This run uses the IHP SG13G2 PDK with a modified .lib file. The gates' delay, capacitance and power values were changed, so the results differ from those of the original IHP SG13G2. The other PDK files (.lef, .gds, wire RC) are unchanged.

## config.mk

```make
export PLATFORM = ihp-sg13g2
export DESIGN_NAME = hazard_sched
export DESIGN_NICKNAME = d
export VERILOG_FILES = /design/src/rtl/hazard_sched.sv
export SDC_FILE = /design/constraint.sdc
export NUM_CORES = 1
export LEC_CHECK = 0
export BUFFER_PORTS_ARGS = -buffer_cell sg13g2_buf_4
export CORE_MARGIN = 20
export CORE_UTILIZATION = 50
export CTS_BUF_LIST = sg13g2_buf_8 sg13g2_buf_16
export DETAILED_ROUTE_END_ITERATION = 12
export GPL_TIMING_DRIVEN = 0
export LIB_FILES = /design/modified/sg13g2_stdcell_typ_1p20V_25C.lib
export MAX_ROUTING_LAYER = Metal4
export PLACE_DENSITY = 0.86
export SYNTH_ARGS = -nofsm -noshare
export SYNTH_HDL_FRONTEND = slang
export SYNTH_SLANG_ARGS = --single-unit
```

## constraint.sdc

```tcl
create_clock -name i_clk -period 1.3 [get_ports i_clk]
set_clock_uncertainty 0.05 [all_clocks]
set_input_delay 0.065 -clock i_clk [delete_from_list [all_inputs] [get_ports i_clk]]
set_output_delay 0.065 -clock i_clk [all_outputs]
set_load 0.1 [all_outputs]
```

## src/rtl/hazard_sched.sv

```systemverilog
// Hazard controller: forwarding selects, load-use stall, branch flush, and mul/div start/done sequencing.
// Zero-cycle combinational outputs from state+inputs; multi-cycle ops hold IF/ID/EX and bubble MEM until done or timeout.
module hazard_sched #(
    parameter int MC_TIMEOUT = 64,
    parameter int CNT_W      = 32
) (
    input  logic             i_clk,
    input  logic             i_reset,
    input  logic [4:0]       i_rs1_d,
    input  logic [4:0]       i_rs2_d,
    input  logic [4:0]       i_rs1_e,
    input  logic [4:0]       i_rs2_e,
    input  logic [4:0]       i_rd_e,
    input  logic [4:0]       i_rd_m,
    input  logic [4:0]       i_rd_w,
    input  logic             i_reg_write_m,
    input  logic             i_reg_write_w,
    input  logic             i_load_e,
    input  logic             i_pc_src_e,
    input  logic             i_multi_cycle_e,
    input  logic             i_ex_done_e,
    output logic [1:0]       o_forward_a_e,
    output logic [1:0]       o_forward_b_e,
    output logic             o_stall_f,
    output logic             o_stall_d,
    output logic             o_stall_e,
    output logic             o_flush_d,
    output logic             o_flush_e,
    output logic             o_flush_m,
    output logic             o_ex_start_e,
    output logic             o_mc_timeout_err,
    output logic [CNT_W-1:0] o_stall_count,
    output logic [CNT_W-1:0] o_flush_count
);
    localparam int WCNT_W = (MC_TIMEOUT > 2) ? $clog2(MC_TIMEOUT) : 1;
    localparam logic [WCNT_W-1:0] WCNT_LAST = WCNT_W'(MC_TIMEOUT - 1);

    typedef enum logic {S_RUN, S_MC_WAIT} state_t;

    state_t             r_state;
    logic [WCNT_W-1:0]  r_wait_cnt;
    logic               r_timeout_err;
    logic [CNT_W-1:0]   r_stall_cnt;
    logic [CNT_W-1:0]   r_flush_cnt;

    logic w_lw_stall;
    logic w_in_wait;
    logic w_timeout;
    logic w_release;
    logic w_br_flush;

    function automatic logic [1:0] fwd_sel(input logic [4:0] rs, input logic [4:0] rd_m,
                                           input logic wr_m, input logic [4:0] rd_w,
                                           input logic wr_w);
        if (wr_m && rd_m != 5'd0 && rd_m == rs)
            return 2'b10;
        else if (wr_w && rd_w != 5'd0 && rd_w == rs)
            return 2'b01;
        else
            return 2'b00;
    endfunction

    assign o_forward_a_e = i_reset ? fwd_sel(i_rs1_e, i_rd_m, i_reg_write_m, i_rd_w, i_reg_write_w) : 2'b00;
    assign o_forward_b_e = i_reset ? fwd_sel(i_rs2_e, i_rd_m, i_reg_write_m, i_rd_w, i_reg_write_w) : 2'b00;

    assign w_lw_stall = i_load_e && (i_rd_e != 5'd0) && (i_rd_e == i_rs1_d || i_rd_e == i_rs2_d);
    assign w_in_wait  = (r_state == S_MC_WAIT);
    // A stuck unit is released exactly as if it had signalled done.
    assign w_timeout  = w_in_wait && !i_ex_done_e && (r_wait_cnt == WCNT_LAST);
    assign w_release  = w_in_wait && (i_ex_done_e || w_timeout);
    assign w_br_flush = i_reset && !w_in_wait && i_pc_src_e;

    always_comb begin
        o_stall_f    = 1'b0;
        o_stall_d    = 1'b0;
        o_stall_e    = 1'b0;
        o_flush_d    = 1'b0;
        o_flush_e    = 1'b0;
        o_flush_m    = 1'b0;
        o_ex_start_e = 1'b0;
        if (i_reset) begin
            if (w_in_wait) begin
                if (!w_release) begin
                    o_stall_f = 1'b1;
                    o_stall_d = 1'b1;
                    o_stall_e = 1'b1;
                    o_flush_m = 1'b1;
                end
            end else if (i_pc_src_e) begin
                o_flush_d = 1'b1;
                o_flush_e = 1'b1;
            end else if (i_multi_cycle_e) begin
                o_ex_start_e = 1'b1;
                o_stall_f    = 1'b1;
                o_stall_d    = 1'b1;
                o_stall_e    = 1'b1;
                o_flush_m    = 1'b1;
            end else if (w_lw_stall) begin
                o_stall_f = 1'b1;
                o_stall_d = 1'b1;
                o_flush_e = 1'b1;
            end
        end
    end

    always_ff @(posedge i_clk) begin
        if (!i_reset) begin
            r_state       <= S_RUN;
            r_wait_cnt    <= '0;
            r_timeout_err <= 1'b0;
            r_stall_cnt   <= '0;
            r_flush_cnt   <= '0;
        end else begin
            case (r_state)
                S_RUN: begin
                    if (!i_pc_src_e && i_multi_cycle_e) begin
                        r_state    <= S_MC_WAIT;
                        r_wait_cnt <= '0;
                    end
                end
                S_MC_WAIT: begin
                    if (w_release)
                        r_state <= S_RUN;
                    else
                        r_wait_cnt <= r_wait_cnt + 1'b1;
                    if (w_timeout)
                        r_timeout_err <= 1'b1;
                end
                default: r_state <= S_RUN;
            endcase
            if (o_stall_f && r_stall_cnt != {CNT_W{1'b1}})
                r_stall_cnt <= r_stall_cnt + 1'b1;
            if (w_br_flush && r_flush_cnt != {CNT_W{1'b1}})
                r_flush_cnt <= r_flush_cnt + 1'b1;
        end
    end

    assign o_mc_timeout_err = r_timeout_err;
    assign o_stall_count    = r_stall_cnt;
    assign o_flush_count    = r_flush_cnt;
endmodule

```

## ihp-sg13g2_excerpts/config.mk

```make
# From ihp-sg13g2/config.mk (excerpt)
# The design's config.mk overrides what is set with ?=.
export DONT_USE_CELLS += \
sg13g2_lgcp_1 \
sg13g2_sighold \
sg13g2_slgcp_1 \
sg13g2_dfrbp_2
export CORE_MARGIN ?= 17.5
export PLACE_DENSITY ?= 0.65
export MIN_ROUTING_LAYER    ?= Metal2
export MAX_ROUTING_LAYER    ?= Metal5
```

## ihp-sg13g2_excerpts/tech.lef

```lef
# From ihp-sg13g2/lef/sg13g2_tech.lef (excerpt)
LAYER Metal1
  TYPE ROUTING ;
  DIRECTION HORIZONTAL ;
  PITCH 0.42 ;
  WIDTH 0.16 ;
END Metal1
LAYER Metal2
  TYPE ROUTING ;
  DIRECTION VERTICAL ;
  PITCH 0.48 ;
  WIDTH 0.20 ;
END Metal2
LAYER Metal3
  TYPE ROUTING ;
  DIRECTION HORIZONTAL ;
  PITCH 0.42 ;
  WIDTH 0.20 ;
END Metal3
LAYER Metal4
  TYPE ROUTING ;
  DIRECTION VERTICAL ;
  PITCH 0.48 ;
  WIDTH 0.20 ;
END Metal4
LAYER Metal5
  TYPE ROUTING ;
  DIRECTION HORIZONTAL ;
  PITCH 0.42 ;
  WIDTH 0.20 ;
END Metal5
# From ihp-sg13g2/lef/sg13g2_stdcell.lef (excerpt)
SITE CoreSite
  CLASS CORE ;
  SIZE 0.48 BY 3.78 ;
END CoreSite
```

## ihp-sg13g2_excerpts/setRC.tcl

```tcl
# From ihp-sg13g2/setRC.tcl (excerpt)
# Resistance in kohm and capacitance in pF, per um of wire. Final timing uses extracted values instead.
set_layer_rc -layer Metal2 -resistance 2.53519E-03 -capacitance 1.69121E-04
set_layer_rc -layer Metal3 -resistance 1.54329E-03 -capacitance 1.82832E-04
set_layer_rc -layer Metal4 -resistance 6.31424E-04 -capacitance 1.66454E-04
set_layer_rc -layer Metal5 -resistance 6.84051E-04 -capacitance 8.57431E-05
set_wire_rc -signal -resistance 2.07259E-03 -capacitance 1.73072E-04
set_wire_rc -clock -resistance 2.48603E-03 -capacitance 1.44812E-04
```

## ihp-sg13g2_excerpts/modified/cells.lib

```liberty
/* Modified .lib (not the original IHP SG13G2 values) */
/* Excerpt of the modified library that the flow read. Cells: for some kinds of gate, the type with
   the most total area after synthesis. Some cells of the worst setup path after synthesis are
   included. Some of that path's arcs have their delay table, with only the index points near the
   path's slews and loads. The other tables are samples, cut to their first index points. Other
   cells, attributes and tables are omitted. */
/* /design/modified/sg13g2_stdcell_typ_1p20V_25C.lib (modified) */
library (sg13g2_stdcell_typ_1p20V_25C) {
  delay_model : table_lookup;
  capacitive_load_unit (1,pf);
  leakage_power_unit : "1pW";
  time_unit : "1ns";
  voltage_unit : "1V";
  nom_voltage : 1.2;
  power_lut_template (POWER_7x7ds1) {
    variable_1 : input_transition_time;
    variable_2 : total_output_net_capacitance;
  }
  lu_table_template (TIMING_DELAY_7x7ds1) {
    variable_1 : input_net_transition;
    variable_2 : total_output_net_capacitance;
  }
  power_lut_template (passive_POWER_7x1ds1) {
    variable_1 : input_transition_time;
  }
  cell (sg13g2_a21o_1) {
    area : 12.7008;
    cell_leakage_power : 302.345;
    pin (X) {
      direction : "output";
      function : "((A1*A2)+B1)";
      timing () {
        related_pin : "A1";
        timing_sense : positive_unate;
        timing_type : combinational;
        cell_rise (TIMING_DELAY_7x7ds1) {
          index_1 ("0.0186, 0.0966");
          index_2 ("0.001, 0.0234");
          values ( \
            "0.0791533, 0.148431", \
            "0.11431, 0.18371" \
          );
        }
      }
    }
    pin (A1) {
      direction : "input";
      capacitance : 0.00233712;
    }
    pin (A2) {
      direction : "input";
      capacitance : 0.00241431;
    }
    pin (B1) {
      direction : "input";
      capacitance : 0.0022632;
    }
  }
  cell (sg13g2_and2_1) {
    area : 9.072;
    cell_leakage_power : 350.906;
    pin (X) {
      direction : "output";
      function : "(A*B)";
      timing () {
        related_pin : "A";
        timing_sense : positive_unate;
        timing_type : combinational;
        cell_rise (TIMING_DELAY_7x7ds1) {
          index_1 ("0.0186, 0.0966, 0.174");
          index_2 ("0.001, 0.0234, 0.039");
          values ( \
            "0.0450823, 0.0918558, 0.121574", \
            "0.0669713, 0.114407, 0.144073", \
            "0.0813355, 0.129333, 0.159153" \
          );
        }
      }
    }
    pin (A) {
      direction : "input";
      capacitance : 0.00195777;
    }
    pin (B) {
      direction : "input";
      capacitance : 0.00195281;
    }
  }
  cell (sg13g2_buf_1) {
    area : 7.2576;
    cell_leakage_power : 162.166;
    pin (X) {
      direction : "output";
      function : "A";
    }
    pin (A) {
      direction : "input";
      capacitance : 0.00196915;
    }
  }
  cell (sg13g2_buf_4) {
    area : 14.5152;
    pin (X) {
      direction : "output";
      function : "A";
      timing () {
        related_pin : "A";
        timing_sense : positive_unate;
        timing_type : combinational;
        cell_rise (TIMING_DELAY_7x7ds1) {
          index_1 ("0.0186, 0.0966");
          index_2 ("0.001, 0.0936");
          values ( \
            "0.0687368, 0.142078", \
            "0.109185, 0.183673" \
          );
        }
      }
    }
    pin (A) {
      direction : "input";
      capacitance : 0.00322087;
    }
  }
  cell (sg13g2_dfrbpq_1) {
    area : 48.9888;
    cell_leakage_power : 883.193;
    pin (Q) {
      direction : "output";
      function : "IQ";
      timing () {
        related_pin : "CLK";
        timing_sense : non_unate;
        timing_type : rising_edge;
        cell_rise (TIMING_DELAY_7x7ds1) {
          index_1 ("0.0186, 0.0966");
          index_2 ("0.001, 0.0234");
          values ( \
            "0.118797, 0.168383", \
            "0.147351, 0.197374" \
          );
        }
      }
    }
    pin (CLK) {
      direction : "input";
      capacitance : 0.00246502;
      internal_power () {
        rise_power (passive_POWER_7x1ds1) {
          index_1 ("0.0186, 0.0966, 0.174");
          values ( \
            "0.00927931, 0.00895482, 0.008977" \
          );
        }
      }
    }
    pin (D) {
      direction : "input";
      capacitance : 0.00126346;
    }
    pin (RESET_B) {
      direction : "input";
      capacitance : 0.00452713;
    }
    ff (IQ,IQN) {
      clear : "RESET_B'";
      clocked_on : "CLK";
      next_state : "D";
    }
  }
  cell (sg13g2_inv_1) {
    area : 5.4432;
    cell_leakage_power : 82.5342;
    pin (Y) {
      direction : "output";
      function : "!(A)";
      timing () {
        related_pin : "A";
        timing_sense : negative_unate;
        timing_type : combinational;
        cell_rise (TIMING_DELAY_7x7ds1) {
          index_1 ("0.0186, 0.0966");
          index_2 ("0.001, 0.0234");
          values ( \
            "0.0185082, 0.0764072", \
            "0.0358501, 0.114641" \
          );
        }
      }
    }
    pin (A) {
      direction : "input";
      capacitance : 0.00243733;
    }
  }
  cell (sg13g2_mux2_1) {
    area : 18.144;
    cell_leakage_power : 549.336;
    pin (X) {
      direction : "output";
      function : "(!S*A0)+(S*A1)";
      timing () {
        related_pin : "A0";
        timing_sense : positive_unate;
        timing_type : combinational;
        cell_rise (TIMING_DELAY_7x7ds1) {
          index_1 ("0.0186, 0.0966");
          index_2 ("0.001, 0.0234");
          values ( \
            "0.0567666, 0.107509", \
            "0.0822841, 0.133266" \
          );
        }
      }
    }
    pin (A0) {
      direction : "input";
      capacitance : 0.00269713;
    }
    pin (A1) {
      direction : "input";
      capacitance : 0.00279807;
    }
    pin (S) {
      direction : "input";
      capacitance : 0.0048988;
    }
  }
  cell (sg13g2_nand3_1) {
    area : 9.072;
    cell_leakage_power : 116.828;
    pin (Y) {
      direction : "output";
      function : "!(A*B*C)";
      timing () {
        related_pin : "B";
        timing_sense : negative_unate;
        timing_type : combinational;
        cell_fall (TIMING_DELAY_7x7ds1) {
          index_1 ("0.0186, 0.0966");
          index_2 ("0.001, 0.0234");
          values ( \
            "0.0602457, 0.213167", \
            "0.08961, 0.252063" \
          );
        }
      }
    }
    pin (A) {
      direction : "input";
      capacitance : 0.00299496;
    }
    pin (B) {
      direction : "input";
      capacitance : 0.00312987;
    }
    pin (C) {
      direction : "input";
      capacitance : 0.00309834;
    }
  }
  cell (sg13g2_nor2_1) {
    area : 7.2576;
    cell_leakage_power : 171.652;
    pin (Y) {
      direction : "output";
      function : "!(A+B)";
      internal_power () {
        related_pin : "B";
        rise_power (POWER_7x7ds1) {
          index_1 ("0.0186, 0.0966");
          index_2 ("0.001, 0.0234");
          values ( \
            "0.00191086, 0.00226826", \
            "0.0018395, 0.00205158" \
          );
        }
      }
    }
    pin (A) {
      direction : "input";
      capacitance : 0.0022197;
    }
    pin (B) {
      direction : "input";
      capacitance : 0.00213091;
    }
  }
  cell (sg13g2_nor4_1) {
    area : 10.8864;
    pin (Y) {
      direction : "output";
      function : "!(A+B+C+D)";
      timing () {
        related_pin : "D";
        timing_sense : negative_unate;
        timing_type : combinational;
        cell_rise (TIMING_DELAY_7x7ds1) {
          index_1 ("0.0186, 0.0966, 0.174");
          index_2 ("0.0648, 0.108");
          values ( \
            "0.760951, 1.22727", \
            "0.786052, 1.25283", \
            "0.810863, 1.2781" \
          );
        }
      }
    }
    pin (A) {
      direction : "input";
      capacitance : 0.00218033;
    }
    pin (B) {
      direction : "input";
      capacitance : 0.00219219;
    }
    pin (C) {
      direction : "input";
      capacitance : 0.0021698;
    }
    pin (D) {
      direction : "input";
      capacitance : 0.00206779;
    }
  }
  cell (sg13g2_o21ai_1) {
    area : 9.072;
    cell_leakage_power : 197.558;
    pin (Y) {
      direction : "output";
      function : "!((A1+A2)*B1)";
      timing () {
        related_pin : "A1";
        timing_sense : negative_unate;
        timing_type : combinational;
        cell_rise (TIMING_DELAY_7x7ds1) {
          index_1 ("0.0186, 0.0966, 0.174");
          index_2 ("0.001, 0.0234");
          values ( \
            "0.0594889, 0.199028", \
            "0.08486, 0.227868", \
            "0.101357, 0.252551" \
          );
        }
      }
    }
    pin (A1) {
      direction : "input";
      capacitance : 0.00364127;
    }
    pin (A2) {
      direction : "input";
      capacitance : 0.00360785;
    }
    pin (B1) {
      direction : "input";
      capacitance : 0.0034664;
    }
  }
  cell (sg13g2_or4_1) {
    area : 14.5152;
    cell_leakage_power : 209.744;
    pin (X) {
      direction : "output";
      function : "(A+B+C+D)";
      timing () {
        related_pin : "A";
        timing_sense : positive_unate;
        timing_type : combinational;
        cell_fall (TIMING_DELAY_7x7ds1) {
          index_1 ("0.0186, 0.0966");
          index_2 ("0.001, 0.0234");
          values ( \
            "0.158376, 0.232298", \
            "0.180634, 0.254538" \
          );
        }
      }
    }
    pin (A) {
      direction : "input";
      capacitance : 0.00245846;
    }
    pin (B) {
      direction : "input";
      capacitance : 0.00237229;
    }
    pin (C) {
      direction : "input";
      capacitance : 0.00234117;
    }
    pin (D) {
      direction : "input";
      capacitance : 0.00226318;
    }
  }
  cell (sg13g2_tiehi) {
    area : 7.2576;
    cell_leakage_power : 77.8086;
    pin (L_HI) {
      direction : "output";
      function : "1";
    }
  }
  cell (sg13g2_xor2_1) {
    area : 14.5152;
    cell_leakage_power : 341.911;
    pin (X) {
      direction : "output";
      function : "(A^B)";
      timing () {
        related_pin : "A";
        timing_sense : non_unate;
        timing_type : combinational;
        cell_rise (TIMING_DELAY_7x7ds1) {
          index_1 ("0.0186, 0.0966, 0.174");
          index_2 ("0.001, 0.0234, 0.039");
          values ( \
            "0.0681224, 0.221174, 0.325998", \
            "0.101314, 0.25957, 0.364735", \
            "0.121626, 0.291891, 0.397937" \
          );
        }
      }
      internal_power () {
        related_pin : "B";
        rise_power (POWER_7x7ds1) {
          index_1 ("0.0186, 0.0966");
          index_2 ("0.001, 0.0234");
          values ( \
            "0.00675361, 0.00635567", \
            "0.00609129, 0.00603853" \
          );
        }
      }
    }
    pin (A) {
      direction : "input";
      capacitance : 0.0053431;
    }
    pin (B) {
      direction : "input";
      capacitance : 0.00477612;
    }
  }
}
```

# results with the modified .lib
[Word level (Yosys, flattened, before mapping)]
Cells that the tools add are included.
Operators by class
  bitwise gates (word level): 1
  reductions and logical operators: 26
  add/sub/neg operators: 3
  mux-type cells: 30
  equal/unequal tests: 11
Operators by type and width (count)
  $add A32 B1 Y32 const B: 2
  $ne A32 B32 Y1 const B: 2
  $eq A5 B5 Y1: 6
  $mux W1: 22
  $logic_and A1 B1 Y1: 16
  $reduce_bool A5 Y1: 3
  $mux W6: 2
  $pmux W6 S2: 1
  $mux W2: 4
  $add A6 B1 Y6 const B: 1
  $eq A6 B6 Y1 const B: 1
  $ne A2 B2 Y1 const B: 2
  $reduce_and A2 Y1: 2
  $logic_not A1 Y1: 3
  $logic_or A1 B1 Y1: 2
  $pmux W1 S2: 1
  $not A1 Y1: 1
Word-level totals
  flip-flop bits (word level): 72
  bits of input ports: 43
  logic and storage cells: 76
  output and inout bits: 76

[Logic depth before layout (Yosys ltp)]
  word-level depth: 9
  mapped depth: 10
  mapped depth without buffers: 6

[Worst setup path after synthesis]
No wires, ideal clock.
  path kind: input to output
  start: input port i_reset
  end: output port o_forward_a_e[0]
  arrival: 1.556 ns
  required time: 1.185 ns
  stages on the path: 4
  slack: -0.371 ns
  buffers on the path: 1
  path through: buf_4 -> nand3_1 -> or4_1 -> nor4_1
Between the ends
  cells in the longest elaborated chain, start to end: 1
Ends and longest elaborated chain
  start: declaration: RTL line 8  | input logic i_reset,
  $mux W2: RTL line 63  | assign o_forward_a_e = i_reset ? fwd_sel(i_rs1_e, i_rd_m, i_reg_write_m, i_rd_w, i_reg_write_w) : 2'b00;
  end: declaration: RTL line 22  | output logic [1:0] o_forward_a_e,
Every way passes these cells.

[Final worst setup path]
  start: register r_stall_cnt[25] (netlist: o_stall_count[25])
  end: register r_stall_cnt[8] (netlist: o_stall_count[8])
Between the ends
  cells in the longest elaborated chain, start to end: 2
Ends and longest elaborated chain
  start: declaration: RTL line 43  | logic [CNT_W-1:0] r_stall_cnt;
  start signal: assignment: RTL line 132  | r_stall_cnt <= r_stall_cnt + 1'b1;
  $ne A32 B32 Y1: RTL line 131  | if (o_stall_f && r_stall_cnt != {CNT_W{1'b1}})
  $logic_and A1 B1 Y1: RTL line 131
Every way passes these cells.
A chain may end at the register's enable or synchronous reset.

[Use of the excerpt's cells after synthesis]
Instances and area
  dfrbpq_1: count 72, area of all instances 3527.2 um2
  xor2_1: count 43, area of all instances 624.2 um2
  nor2_1: count 59, area of all instances 428.2 um2
  nand3_1: count 42, area of all instances 381.0 um2
  mux2_1: count 16, area of all instances 290.3 um2
  and2_1: count 29, area of all instances 263.1 um2
  a21o_1: count 16, area of all instances 203.2 um2
  buf_1: count 25, area of all instances 181.4 um2
  inv_1: count 30, area of all instances 163.3 um2
  o21ai_1: count 11, area of all instances 99.8 um2
  nor4_1: count 8, area of all instances 87.1 um2
  or4_1: count 6, area of all instances 87.1 um2
  buf_4: count 3, area of all instances 43.5 um2
  tiehi: count 1, area of all instances 7.3 um2
  other types (18): count 142, area of all instances 1551.3 um2
  all cells: count 503, area of all instances 7938.0 um2

[Cell delays on the worst setup path before layout]
No wires, ideal clock.
Start of the path
  path kind: input to output
  input arrival: 0.0650 ns
Arc by arc
  buf_4: pins A -> X, edges rise -> rise, input slew 0.0000 ns, output load 0.0197 pF, arc delay 0.0738 ns
  nand3_1: pins B -> Y, edges rise -> fall, input slew 0.0351 ns, output load 0.0049 pF, arc delay 0.0934 ns
  or4_1: pins A -> X, edges fall -> fall, input slew 0.0749 ns, output load 0.0020 pF, arc delay 0.1777 ns
  nor4_1: pins D -> Y, edges fall -> rise, input slew 0.0331 ns, output load 0.1000 pF, arc delay 1.1456 ns
At the end point
  arrival: 1.5556 ns
  required time: 1.1850 ns
  slack: -0.3706 ns

# results with the modified .lib
==> results.txt <==
Status: finished, violations left
Failing checks: fanout limit, setup timing
Initial Utilization: 52.18%
Register Area: 3620 µm²
Tap Count: 0
Initial drt markers: 338
Simple-gate share of the synthesized area: 29.07%
Leakage power: 481.2 nW
Sequential area share after synthesis: 44.43%
Tcrit/Tclk final: 108.0%
Worst VDD drop: 9127 µV
CORE AREA: 15210 µm²
Wire per inst: 25.93 µm
Final Wtd Congestion: 0.7588
Core Util, Final: 79.34%
Row cnt: 32
RSZ-0062 raised after global routing: yes
# H-tree levels: 4
Crit-path max FO: 8
Post-synthesis cell type count: 32
Final hold violation count: 0
Top_reg_cell synth: dfrbpq_1
Die Y: 166 µm
Slew Limit Fails: 0
Mapped cell area: 7938 µm²
Clock-pin slew of the registers on the worst-case setup and hold paths: 0.03 ns
HPWL Detailed: 14600 µm
Finish-stage setup viols: 16
Diode count: 0
Largest net degree at the start of global routing: 17
PD cells: 414.4 nW/µm²
Clk root buf: buf_8
Synth Instances: 503
Area occupied by multi-input gates: 4091 µm²
Worst Hold Class: in -> reg
Setup_tns: -0.8686 ns
Compound-cell area share of the yosys netlist: 6.720%
Number of global-route vias before repair: 4449
Clk Latency, worst-skew pair: 0.27 ns
Max_cap viols: 0
First-pass GRT wire length: 30250 µm
CTS Buf Count: 17
DP Cell Count: 705
Total grt overflow: 0
Die area: 27560 µm²
Worst EP required: 1.41 ns
Max-fanout violation count: 1
Mux contribution to synthesized area: 3.657%
Crit end category: register
Slew margin rel.: 89.39%
Syn_area_per_cell: 15.78 µm²
Via Count: 4523
Area added between synthesis and finish: 52.05%
Commonest cells after routing, fill and taps aside: buf_4, tiehi, buf_1, nor2_1, dfrbpq_2
Initial antenna violation count: 0
Post-route ant nets: 0
CTS tree: done
Tightest Pin Transition: 0.2661 ns
I/O pin total: 119
Non-filler cells, final: 789
Pre-antenna DRT Iters: 4
Residual DRC: 0
Share of cells above drive strength 1: 30.16%
Worst setup path class: reg -> reg
Clk sinks: 72
Clk buf depth: 2
DIE WIDTH: 166 µm
Fillers: 548
GRT Total Usage: 13.10%
Port-buffer cells: 117
Final setup margin: -0.1045 ns
Largest family of logic cells by synthesized area: simple AND/OR/NAND/NOR gates
FF+latch count, synth: 72
Commonest non-fill, non-tap cell in the layout: buf_4
Xor-xnor portion of the synthesized cell area: 10.79%
F_max: 712.0 MHz
Synthesis Warnings: 1
Tmin final: 1.404 ns
Critical path arrival: 1.52 ns
Total Routed Length: 20460 µm
DR vias/cell: 5.733
Crit start category: register
Nets@finish: 821
[power breakdown]
part | switching, W | internal (W) | total [W]
Combinational | 0.000244 | 0.000168 | 0.000412
Clock | 0.000714 | 0.00132 | 0.00204
Sequential | 0.00000996 | 0.00254 | 0.00255
Total | 0.000968 | 0.00403 | 0.00500
[metal layers]
metal | global-route usage, % | wire length [µm]
Metal3 | 14.50 | 8591
Metal4 | 0.1462 | 1027
Metal2 | 24.23 | 10840
Metal5 | - | 0
[state kept, by name, indices dropped and copies added (netlist names)]
name and count:
o_stall_count 32, r_wait_cnt 6, r_state 1, o_flush_count 32, o_mc_timeout_err 1
[through the flow]
stage          area, µm²  worst slack, ns  hold WS [ns]  power (W)
5_1_grt            12070          -0.1652    -0.0005672   0.005148
3_5_place_dp       10380          -0.4357        0.1788   0.002910
2_1_floorplan       8580          -0.1057        0.1572   0.002771
3_3_place_gp       10280          -0.1836        0.1689   0.002889
4_1_cts            11720          -0.1513      0.006248   0.005000
6_report           12070          -0.1045       0.02217   0.005002
[synth_stat cells (2+ instances only)]
| library cell | instances | area, µm² |
|---|---|---|
| dfrbpq_1 | 72 | 3527 |
| nor2_1 | 59 | 428.2 |
| xor2_1 | 43 | 624.2 |
| nand3_1 | 42 | 381.0 |
| inv_1 | 30 | 163.3 |
| and2_1 | 29 | 263.1 |
| buf_1 | 25 | 181.4 |
| nand4_1 | 24 | 261.3 |
| a21oi_1 | 21 | 190.5 |
| nand2_1 | 21 | 152.4 |
| a21o_1 | 16 | 203.2 |
| mux2_1 | 16 | 290.3 |
| xnor2_1 | 16 | 232.2 |
| and3_1 | 13 | 165.1 |
| nor3_1 | 13 | 117.9 |
| and4_1 | 12 | 174.2 |
| o21ai_1 | 11 | 99.79 |
| nor4_1 | 8 | 87.09 |
| or4_1 | 6 | 87.09 |
| nand2b_1 | 4 | 36.29 |
| buf_2 | 3 | 27.22 |
| buf_4 | 3 | 43.55 |
| or3_1 | 3 | 38.10 |
| a221oi_1 | 2 | 29.03 |
| nor2_2 | 2 | 21.77 |
| nor2b_1 | 2 | 18.14 |
| nor3_2 | 2 | 32.66 |
[path summary, 6_finish.rpt]
path	startpoint	endpoint	slack, ns	cells after the start
min	i_reset	o_flush_count[25]	0.02	3
max	o_stall_count[25]	o_stall_count[8]	-0.10	8
max reg2reg	o_stall_count[25]	o_stall_count[8]	-0.10	8
min reg2reg	o_mc_timeout_err	o_mc_timeout_err	0.19	2
[repair_timing]
action,in CTS,in global routing
endpoints found under the hold margin,2,0
setup buffers,27,35
hold buffers,2,0
setup endpoints to repair,50,57
resized for setup,42,31
pin swaps,17,51
[cell type report]
| cell class | instances | share of cell area [%] |
|---|---|---|
| buffer | 26 | 2.916 |
| clock buffer | 17 | 6.209 |
| clock inverter | 13 | 0.5863 |
| inverter | 30 | 1.368 |
| multi-input combinational | 369 | 33.90 |
| sequential | 72 | 29.99 |
| tie | 72 | 4.330 |
| timing repair buffer | 190 | 20.70 |
[kinds of logic (layout without fill, tap and decap cells)]
kind of cell | count (synthesis) | count (layout)
XOR/XNOR | 59 | 59
other | 1 | 72
AO/OA/AOI/OAI | 51 | 51
flip-flops | 72 | 72
multiplexers | 16 | 16
buffers and inverters | 61 | 276
AND/OR/NAND/NOR | 243 | 243
[worst max-delay path, cell delays in order, from the launching register on]
cell and delay, ns:
dfrbpq_2 0.15, nand4_1 0.26, nor3_2 0.21, nand3_1 0.18, buf_2 0.12, buf_8 0.08, and2_2 0.07, a21o_1 0.12
a21oi_2 0.06
(Power assumes the default switching activity.)
